[src/rtl/uart_txrx_if.sv]
// Bundles the transmit handshake, serial lines and receive strobe of uart_txrx.
// The master side drives requests and rxd, and the slave side is the transceiver.
interface uart_txrx_if #(
  parameter int unsigned WIDTH = 8
);
  logic             rxd;
  logic             start;
  logic [WIDTH-1:0] data_tx;
  logic             txd;
  logic             busy;
  logic             re;
  logic [WIDTH-1:0] data_rx;

  modport master (
    output rxd,
    output start,
    output data_tx,
    input  txd,
    input  busy,
    input  re,
    input  data_rx
  );

  modport slave (
    input  rxd,
    input  start,
    input  data_tx,
    output txd,
    output busy,
    output re,
    output data_rx
  );
endinterface

[src/rtl/uart_txrx.sv]
// Full-duplex 8N1-style UART: independent TX and RX state machines share only the clock,
// the synchronous reset and the clocks-per-bit divider constant.
module uart_txrx #(
  parameter int unsigned CLK_HZ  = 50000000,
  parameter int unsigned SCLK_HZ = 5000000,
  parameter int unsigned WIDTH   = 8
) (
  input  logic        clk,
  input  logic        reset,
  uart_txrx_if.slave  bus
);

  localparam int unsigned Cpb  = CLK_HZ / SCLK_HZ;
  localparam int unsigned CntW = $clog2(Cpb);
  localparam int unsigned BitW = (WIDTH > 1) ? $clog2(WIDTH) : 1;
  localparam logic [CntW-1:0] CntMax  = CntW'(Cpb - 1);
  localparam logic [CntW-1:0] CntHalf = CntW'(Cpb / 2 - 1);
  localparam logic [BitW-1:0] BitMax  = BitW'(WIDTH - 1);

  typedef enum logic [1:0] {TxIdle, TxStart, TxData, TxStop} tx_state_e;
  typedef enum logic [2:0] {RxIdle, RxStart, RxData, RxStop, RxWaitHigh} rx_state_e;

  tx_state_e        tx_state_q, tx_state_d;
  logic [CntW-1:0]  tx_cnt_q, tx_cnt_d;
  logic [BitW-1:0]  tx_bit_q, tx_bit_d;
  logic [WIDTH-1:0] tx_shift_q, tx_shift_d;
  logic             txd_c;

  rx_state_e        rx_state_q, rx_state_d;
  logic [CntW-1:0]  rx_cnt_q, rx_cnt_d;
  logic [BitW-1:0]  rx_bit_q, rx_bit_d;
  logic [WIDTH-1:0] rx_shift_q, rx_shift_d;
  logic [WIDTH-1:0] data_rx_q, data_rx_d;
  logic             re_q, re_d;
  logic [1:0]       sync_q;
  logic             rx_s;

  assign rx_s = sync_q[1];

  always_ff @(posedge clk) begin
    if (reset) begin
      tx_state_q <= TxIdle;
      tx_cnt_q   <= '0;
      tx_bit_q   <= '0;
      tx_shift_q <= '0;
      rx_state_q <= RxIdle;
      rx_cnt_q   <= '0;
      rx_bit_q   <= '0;
      rx_shift_q <= '0;
      data_rx_q  <= '0;
      re_q       <= 1'b0;
      sync_q     <= 2'b11;
    end else begin
      tx_state_q <= tx_state_d;
      tx_cnt_q   <= tx_cnt_d;
      tx_bit_q   <= tx_bit_d;
      tx_shift_q <= tx_shift_d;
      rx_state_q <= rx_state_d;
      rx_cnt_q   <= rx_cnt_d;
      rx_bit_q   <= rx_bit_d;
      rx_shift_q <= rx_shift_d;
      data_rx_q  <= data_rx_d;
      re_q       <= re_d;
      sync_q     <= {sync_q[0], bus.rxd};
    end
  end

  // txd is decoded from registered state, so it is glitch-free and idles high after reset.
  always_comb begin
    tx_state_d = tx_state_q;
    tx_cnt_d   = tx_cnt_q;
    tx_bit_d   = tx_bit_q;
    tx_shift_d = tx_shift_q;
    txd_c      = 1'b1;
    unique case (tx_state_q)
      TxIdle: begin
        if (bus.start) begin
          tx_state_d = TxStart;
          tx_shift_d = bus.data_tx;
          tx_cnt_d   = '0;
        end
      end
      TxStart: begin
        txd_c = 1'b0;
        if (tx_cnt_q == CntMax) begin
          tx_cnt_d   = '0;
          tx_bit_d   = '0;
          tx_state_d = TxData;
        end else begin
          tx_cnt_d = tx_cnt_q + 1'b1;
        end
      end
      TxData: begin
        txd_c = tx_shift_q[0];
        if (tx_cnt_q == CntMax) begin
          tx_cnt_d   = '0;
          tx_shift_d = tx_shift_q >> 1;
          if (tx_bit_q == BitMax) begin
            tx_state_d = TxStop;
          end else begin
            tx_bit_d = tx_bit_q + 1'b1;
          end
        end else begin
          tx_cnt_d = tx_cnt_q + 1'b1;
        end
      end
      TxStop: begin
        if (tx_cnt_q == CntMax) begin
          tx_cnt_d   = '0;
          tx_state_d = TxIdle;
        end else begin
          tx_cnt_d = tx_cnt_q + 1'b1;
        end
      end
      default: tx_state_d = TxIdle;
    endcase
  end

  always_comb begin
    rx_state_d = rx_state_q;
    rx_cnt_d   = rx_cnt_q;
    rx_bit_d   = rx_bit_q;
    rx_shift_d = rx_shift_q;
    data_rx_d  = data_rx_q;
    re_d       = 1'b0;
    unique case (rx_state_q)
      RxIdle: begin
        if (!rx_s) begin
          rx_state_d = RxStart;
          rx_cnt_d   = '0;
        end
      end
      RxStart: begin
        // Mid-start-bit recheck rejects short low glitches.
        if (rx_cnt_q == CntHalf) begin
          rx_cnt_d = '0;
          if (rx_s) begin
            rx_state_d = RxIdle;
          end else begin
            rx_state_d = RxData;
            rx_bit_d   = '0;
          end
        end else begin
          rx_cnt_d = rx_cnt_q + 1'b1;
        end
      end
      RxData: begin
        if (rx_cnt_q == CntMax) begin
          rx_cnt_d   = '0;
          rx_shift_d = {rx_s, rx_shift_q[WIDTH-1:1]};
          if (rx_bit_q == BitMax) begin
            rx_state_d = RxStop;
          end else begin
            rx_bit_d = rx_bit_q + 1'b1;
          end
        end else begin
          rx_cnt_d = rx_cnt_q + 1'b1;
        end
      end
      RxStop: begin
        if (rx_cnt_q == CntMax) begin
          rx_cnt_d = '0;
          if (rx_s) begin
            data_rx_d  = rx_shift_q;
            re_d       = 1'b1;
            rx_state_d = RxIdle;
          end else begin
            rx_state_d = RxWaitHigh;
          end
        end else begin
          rx_cnt_d = rx_cnt_q + 1'b1;
        end
      end
      RxWaitHigh: begin
        if (rx_s) begin
          rx_state_d = RxIdle;
        end
      end
      default: rx_state_d = RxIdle;
    endcase
  end

  assign bus.txd     = txd_c;
  assign bus.busy    = (tx_state_q != TxIdle);
  assign bus.re      = re_q;
  assign bus.data_rx = data_rx_q;

endmodule

[src/flat_wrapper.sv]
// flat-port wrapper written by rule: the top's interface ports become plain ports
module uart_txrx_flat 
#(
  parameter int unsigned CLK_HZ  = 50000000,
  parameter int unsigned SCLK_HZ = 5000000,
  parameter int unsigned WIDTH   = 8
)
  (clk, reset, bus_rxd, bus_start, bus_data_tx, bus_txd, bus_busy, bus_re, bus_data_rx);
  uart_txrx_if #(.WIDTH(WIDTH)) bus_i ();
  input  logic clk;
  input  logic reset;
  input wire logic [$bits(bus_i.rxd)-1:0] bus_rxd;
  input wire logic [$bits(bus_i.start)-1:0] bus_start;
  input wire logic [$bits(bus_i.data_tx)-1:0] bus_data_tx;
  output wire logic [$bits(bus_i.txd)-1:0] bus_txd;
  output wire logic [$bits(bus_i.busy)-1:0] bus_busy;
  output wire logic [$bits(bus_i.re)-1:0] bus_re;
  output wire logic [$bits(bus_i.data_rx)-1:0] bus_data_rx;
  assign bus_i.rxd = bus_rxd;
  assign bus_i.start = bus_start;
  assign bus_i.data_tx = bus_data_tx;
  assign bus_txd = bus_i.txd;
  assign bus_busy = bus_i.busy;
  assign bus_re = bus_i.re;
  assign bus_data_rx = bus_i.data_rx;
  uart_txrx #(.CLK_HZ(CLK_HZ), .SCLK_HZ(SCLK_HZ), .WIDTH(WIDTH)) u_core (.clk(clk), .reset(reset), .bus(bus_i));
endmodule
[config.mk]
export PLATFORM = asap7
export DESIGN_NAME = uart_txrx_flat
export DESIGN_NICKNAME = d
export VERILOG_FILES = /design/src/rtl/uart_txrx_if.sv /design/src/rtl/uart_txrx.sv /design/src/flat_wrapper.sv
export SDC_FILE = /design/constraint.sdc
export NUM_CORES = 1
export LEC_CHECK = 0
export BUFFER_PORTS_ARGS = -buffer_cell BUFx2_ASAP7_75t_R
export CORE_UTILIZATION = 60
export CORNER = WC
export DETAILED_ROUTE_END_ITERATION = 10
export PLACE_DENSITY_LB_ADDON = 0.2
export SLEW_MARGIN = 30
export SYNTH_ARGS = -nofsm -noshare
export SYNTH_HDL_FRONTEND = slang
export SYNTH_SLANG_ARGS = --single-unit
[constraint.sdc]
# times in ps, capacitances in fF
create_clock -name clk -period 590 [get_ports clk]
set_input_delay 59 -clock clk [delete_from_list [all_inputs] [get_ports clk]]
set_output_delay 59 -clock clk [all_outputs]
set_load 1 [all_outputs]
==> summary.md, run 1 <==
| Metric | Value |
|---|---|
| Crit path time final | 423 ps |
| Number of global-route vias before repair | 2,074 |
| Startpoint types | flip-flop |
| Mean Syn Cell Area | between 0.1 and 0.15 µm² |
| Clock latency on the worst-skew pair | 82 ps |
| GP Congestion | around 0.54 |
| Worst slew margin | 0.368 |
| Max Used Layer | M5 |
| Power Density | 4490 nW/µm² |
| Max cap viols | 0 |
| Worst-margin pin slew | ~200 ps |
| M4 wire length | roughly 29 µm |
| HP Class | input port to flip-flop |
| PostCTS Resize Cnt | 0 |
| Total iterations of the first detailed-routing run | 3 |
| Clock Skew | slightly below 10 ps |
| Drt drc | 0 |
| Vias post-DR | between 2,000 and 2,500 |
| Leading area contributor after synthesis | DFFHQNx1 |
| Die H | a little under 10 µm |
| M3 wire length | 247 µm |
| IO Pins | 23 |
| Port-buffer cells | 22 |
| Starting density of the core | 0.620 |
| Post-Syn Nets | between 300 and 400 |
| Unrepaired setup endpoints after global routing | no |
| TritonCTS clock tree | built |
| CTS root buffer | BUFx2 |
| Die Wd | 9.74 µm |
| CTS Buf Count | 5 |
| Antenna Nets Post-Route | 0 |
| Yosys warning count | 1 |
| Placed Area | approximately 36 µm² |
| Final instance area | around 37 µm² |
| Netlist cell types | 35 |
| Worst path required time | 651 ps |
| Max Slew Vio Count | 0 |
| R2R depth | 6 |
| Final Hold Viols | 0 |
| Synthesized area | roughly 36 µm² |
| H-tree depth | 2 |
| Vias/cell | 6.57 |
| Async SR Flop Fraction | 0 |
| Setup violators final | 0 |
| Final antenna diode count | 0 |
| Crit end category | flip-flop |
| Hold Path Stages | 3 |
| Core area | ~58 µm² |
| Die area | 94.8 µm² |
| Crit Reg-Reg Startpoint | u_core.rx_cnt_q[0] |
| FF-to-FF End | u_core.rx_bit_q[1] |
| Hold Path End | u_core.tx_cnt_q[2] |
| DRT iter0 DRCs | 52 |
| HP Start | bus_start |
| Top post-synthesis cells by count | 46 x DFFHQNx1, 34 x INVx1, 28 x NAND2x1 |
| Fin Setup TNS | 0 ps |
| Total Wirelength | 512 µm |
| Clock Pin Slew Worst Setup and Hold Paths | between 50 and 60 ps |
| Largest fanout on the critical path | 10 |
| Tcrit/Tclk final | 0.716 |
| Register bit count reported by yosys | 46 |
| Peak supply drop | 1.16 mV |
| Status | complete, no violations |
| Largest net degree at the start of global routing | 19 |
| Post-DR wirelength/cell | between 1 and 1.5 µm |
| Dpl ws | 169 ps |
| Standard-cell rows | 28 |
| Critical path class | flip-flop to flip-flop |
| Proportion of netlist area held by the largest area contributor | 0.373 |
| M2 WL | 218 µm |
| Synth-to-Final Area Change | 2.92% |
| Static leakage | 465 nW |
| Peak Freq | between 2000 and 2500 MHz |
| Synth area leaders | DFFHQNx1 37%, OA211x2 7.8%, NAND2x1 6.8% |
| Hold WS | roughly 17 ps |
| Mapped Cells | around 300 |
| Layout net count | 304 |
| Most frequent cell after synthesis | DFFHQNx1 |
| First-pass GRT wire length | ~850 µm |
| GRT Residual Overflow | 0 |
| Final WS setup | about 170 ps |
| Clk buf depth | 2 |
| Seq/Total Area, Yosys | 0.373 |
| CP arrival | 484 ps |
| Layout cell share with drive strength beyond 1 | 0.336 |
| DP Wirelength | around 370 µm |
| Global-route usage over all layers | 0.0666 |
| # clock sinks | 46 |
| Most used DFF post-synth | DFFHQNx1 |
| Worst reg2reg setup slack | roughly 170 ps |
metrics by stage:
step	total power, mW	util	cells
after global placement	0.128	0.619	338
final	0.166	0.638	348
after floorplan	0.129	-	297
after CTS	0.167	0.633	346
after detailed placement	0.128	0.619	338
after global routing	0.172	0.638	348
metal layers:
metal / track usage / up-vias
M3: 0.130 / 90
M2: 0.150 / 1211
M7: 0 / -
M5: 0.0233 / 0
M4: 0.0194 / 20
M1: - / 967
M6: 0 / 0
worst max path at each step:
| stage | start | cells past startpoint | end | slack [ps] |
|---|---|---|---|---|
| 2_1_floorplan | u_core.rx_bit_q[0] | 7 | u_core.rx_state_q[1] | 194 |
| 3_3_place_gp | u_core.rx_cnt_q[0] | 4 | u_core.bus.data_rx[6] | 175 |
| 3_5_place_dp | u_core.rx_cnt_q[0] | 4 | u_core.bus.data_rx[5] | 169 |
| 4_1_cts | u_core.rx_state_q[1] | 4 | u_core.bus.data_rx[5] | 159 |
| 5_1_grt | u_core.tx_state_q[0] | 4 | bus_txd | 147 |
| 6_report | u_core.rx_cnt_q[0] | 6 | u_core.rx_bit_q[1] | 167 |
power by group:
group          internal (mW)  switching, mW  total, mW
combinational         0.0208         0.0204     0.0416
sequential            0.0783        0.00570     0.0841
clock                 0.0180         0.0222     0.0402
total                  0.117         0.0483      0.166
placed cells by master, fill, tap and decap left out, drive strengths merged, types with 3 or more instances in the layout:
cell    instances
DFFHQN         46
INV            38
BUF            34
NAND2          28
AO21           26
OA211          24
AND2           15
NOR2           14
OR3            12
AND3           11
OA21           10
OR4             8
AOI21           6
AND4            4
AO221           3
cells by family after synthesis:
family                 Yosys count  synth area share
AND/OR/NAND/NOR                 97             0.246
XOR/XNOR                         3            0.0134
AO/OA/AOI/OAI                   74             0.222
flip-flops                      46             0.373
buffers and inverters           77             0.144
state kept, by name (all words and copies together) (netlist names):
name	count
u_core.tx_bit_q	3
u_core.rx_state_q	3
u_core.rx_bit_q	3
u_core.tx_state_q	2
u_core.rx_cnt_q	4
u_core.bus.data_rx	8
u_core.bus.re	1
u_core.sync_q	2
u_core.rx_shift_q	8
u_core.tx_shift_q	8
u_core.tx_cnt_q	4
timing repair:
action	CTS	global route
setup buffers	0	0
endpoints found under the hold margin	1	0
hold buffers	1	0
worst max-delay path, stage by stage (launching register included):
cell and delay (ps):
DFFHQNx1 124, INVx3 26, AND4x1 50, BUFx2 50
AND3x1 55, AND5x1 64, AO221x2 34
area by class of cell:
class | instances | area, µm²
multi-input cells | 174 | 17.3
fillers | 314 | 21.0
flip-flops and latches | 46 | 13.4
well taps | 56 | 1.63
inverters | 38 | 1.74
clock buffers | 7 | 0.773
repair buffers | 27 | 2.10
(Power assumes the default switching activity.)
==> run 2, diff against run 1 <==
Settings changed: CORE_UTILIZATION 60 to 54.
Clock period 590 ps to 348 ps, I/O delays scaled along.
==> summary.md, run 2 (synthesis gave the netlist of run 1 again) <==
| Metric | Value |
|---|---|
| Status | complete, but fails checks |
| Violated checks | setup timing |
| GRT M4 Usage | 0.0189 (-0.000465) |
| GRT M3 Usage | 0.143 (+0.0123) |
| Final instance area | 41.9 µm² (+13%) |
| Largest fanout on the critical path | 6 (-4) |
| Antenna Nets Post-Route | 0 (unchanged) |
| Worst path required time | 408 ps (-243 ps) |
| Largest net degree at the start of global routing | 18 (-1) |
| Unrepaired setup endpoints after global routing | yes |
| Worst slew margin | 0.629 (+0.261) |
| Post-DR wirelength/cell | 1.46 µm (-0.50%) |
| Final WS setup | -21.0 ps (-188 ps) |
| Final antenna diode count | 0 (unchanged) |
| Total iterations of the first detailed-routing run | 4 (+1) |
| Hold Path End | u_core.tx_cnt_q[2] |
| CP arrival | 429 ps (-54 ps) |
| Number of global-route vias before repair | 2,334 (+13%) |
| HP Start | bus_start |
| Startpoint types | flip-flop |
| Max cap viols | 0 (unchanged) |
| Tcrit/Tclk final | 1.06 (+0.344) |
| DRT iter0 DRCs | 65 (+25%) |
| Die H | 10.2 µm (+4.3%) |
| Layout cell share with drive strength beyond 1 | 0.446 (+0.110) |
| HP Class | input port to flip-flop |
| Static leakage | 567 nW (+22%) |
| Fillers | 353 (+12%) |
| Die area | 103 µm² (+8.8%) |
| Power Density | 7760 nW/µm² (+73%) |
| Gr busiest metal | M2 |
| Drt drc | 0 (unchanged) |
| Starting density of the core | 0.566 (-0.0533) |
| Worst reg2reg setup slack | -21 ps (-188 ps) |
| CTS Buf Count | 5 (unchanged) |
| Commonest non-fill, non-tap cell in the layout | BUFx2 |
| Most frequent cells in the layout | 66 x BUFx2, 46 x DFFHQNx1, 33 x INVx1 |
| Die Wd | 10.2 µm (+4.3%) |
| Placed Area | 38.5 µm² (+7.4%) |
| # clock sinks | 46 (unchanged) |
| IO Pins | 23 (unchanged) |
| GRT Residual Overflow | 0 (unchanged) |
| Setup violators final | 26 (+26) |
| Dpl ws | -13.4 ps (-182 ps) |
| M3 wire length | 276 µm (+12%) |
| First-pass GRT wire length | 925 µm (+8.4%) |
| Standard-cell rows | 29 (+3.6%) |
| H-tree depth | 2 (unchanged) |
| Vias/cell | 6.45 (-2.0%) |
| GP Congestion | 0.529 (-1.8%) |
| Clock latency on the worst-skew pair | 86 ps (+4 ps) |
| DP Wirelength | 392 µm (+7.2%) |
| Total Wirelength | 587 µm (+15%) |
| Crit Reg-Reg Startpoint | u_core.rx_state_q[0] |
| FF-to-FF End | u_core.rx_state_q[2] |
| Critical path class | flip-flop to flip-flop |
| Worst-margin pin slew | 119 ps (-83.4 ps) |
| Crit path time final | 369 ps (-53.5 ps) |
| Port-buffer cells | 22 (unchanged) |
| Clock Pin Slew Worst Setup and Hold Paths | 67 ps (+7 ps) |
| Peak supply drop | 2.33 mV (+100%) |
| Core area | 63.4 µm² (+9.4%) |
| M4 wire length | 46 µm (+59%) |
| Crit end category | flip-flop |
| Synth-to-Final Area Change | 16.7% |
| Vias post-DR | 2,585 (+13%) |
| Final Hold Viols | 0 (unchanged) |
| Max Slew Vio Count | 0 (unchanged) |
| Overall power | 0.326 mW (+96%) |
| M2 WL | 246 µm (+13%) |
| Global-route usage over all layers | 0.0693 (+0.00269) |
| Clock Skew | 10.2 ps (+0.512 ps) |
| GR Util M2 | 0.151 (+0.000240) |
| Peak Freq | 2710 MHz (+15%) |
| Layout net count | 354 (+16%) |
| TritonCTS clock tree | built |
| R2R depth | 5 (-1) |
| Fin Setup TNS | -280 ps (-280 ps) |
| Clk buf depth | 2 (unchanged) |
| CTS root buffer | BUFx2 |
| Hold Path Stages | 4 (+1) |
[run 2: final cells by class]
type,count,area [µm²],share of cell area
Clock buffer,7,1.01,0.0240
Clock inverter,1,0.102,0.00243
Inverter,38,1.76,0.0421
Multi-Input combinational cell,177,18.0,0.430
Sequential cell,46,13.4,0.320
Tap cell,58,1.69,0.0403
Timing Repair Buffer,74,5.93,0.142
[run 2: how the worst max path moves through the flow]
stage | start | endpoint | slack, ps | cells past startpoint
floorplan | u_core.rx_bit_q[0] | u_core.rx_state_q[1] | -43 | 7
global placement | u_core.rx_cnt_q[2] | u_core.rx_state_q[2] | -9 | 5
detailed placement | u_core.rx_cnt_q[1] | u_core.rx_state_q[2] | -13 | 5
CTS | u_core.rx_state_q[0] | u_core.rx_state_q[2] | -18 | 5
global route | u_core.tx_state_q[0] | bus_txd | -31 | 4
finish | u_core.rx_state_q[0] | u_core.rx_state_q[2] | -21 | 5
[run 2: what timing repair did]
action,in CTS,in global routing
cloned,0,3
hold buffers,4,0
endpoints found under the setup margin,31,33
endpoints found under the hold margin,3,0
pin swaps,14,18
gates resized for setup,14,6
setup buffers,8,7
[run 2: per-layer routing]
metal  vias to the layer above  part of all wire
M7                           -                 0
M6                           0                 0
M4                          19             0.078
M5                           0             0.029
M2                        1379              0.42
M1                        1072                 -
M3                         115              0.47
[run 2: power by group]
| part | leakage [nW] | total [mW] | internal (mW) | switching [mW] |
|---|---|---|---|---|
| sequential | 121 | 0.140 | 0.133 | 0.00702 |
| clock | 20.6 | 0.0871 | 0.0453 | 0.0417 |
| combinational | 426 | 0.0985 | 0.0536 | 0.0445 |
[run 2: stage by stage]
step / util / instances / hold slack (ps)
after floorplan: - / 297 / 51.2
after global placement: 0.607 / 371 / 68.1
after detailed placement: 0.607 / 371 / 69.3
after CTS: 0.645 / 391 / 7.86
after global routing: 0.661 / 401 / 3.84
final: 0.661 / 401 / 9.38
[run 2: worst max-delay path: stages, from the launching register on]
cell and delay (ps):
DFFHQNx1 113, AND2x2 48, AO32x1 44, AO221x2 69, OR3x1 52, AOI21x1 19
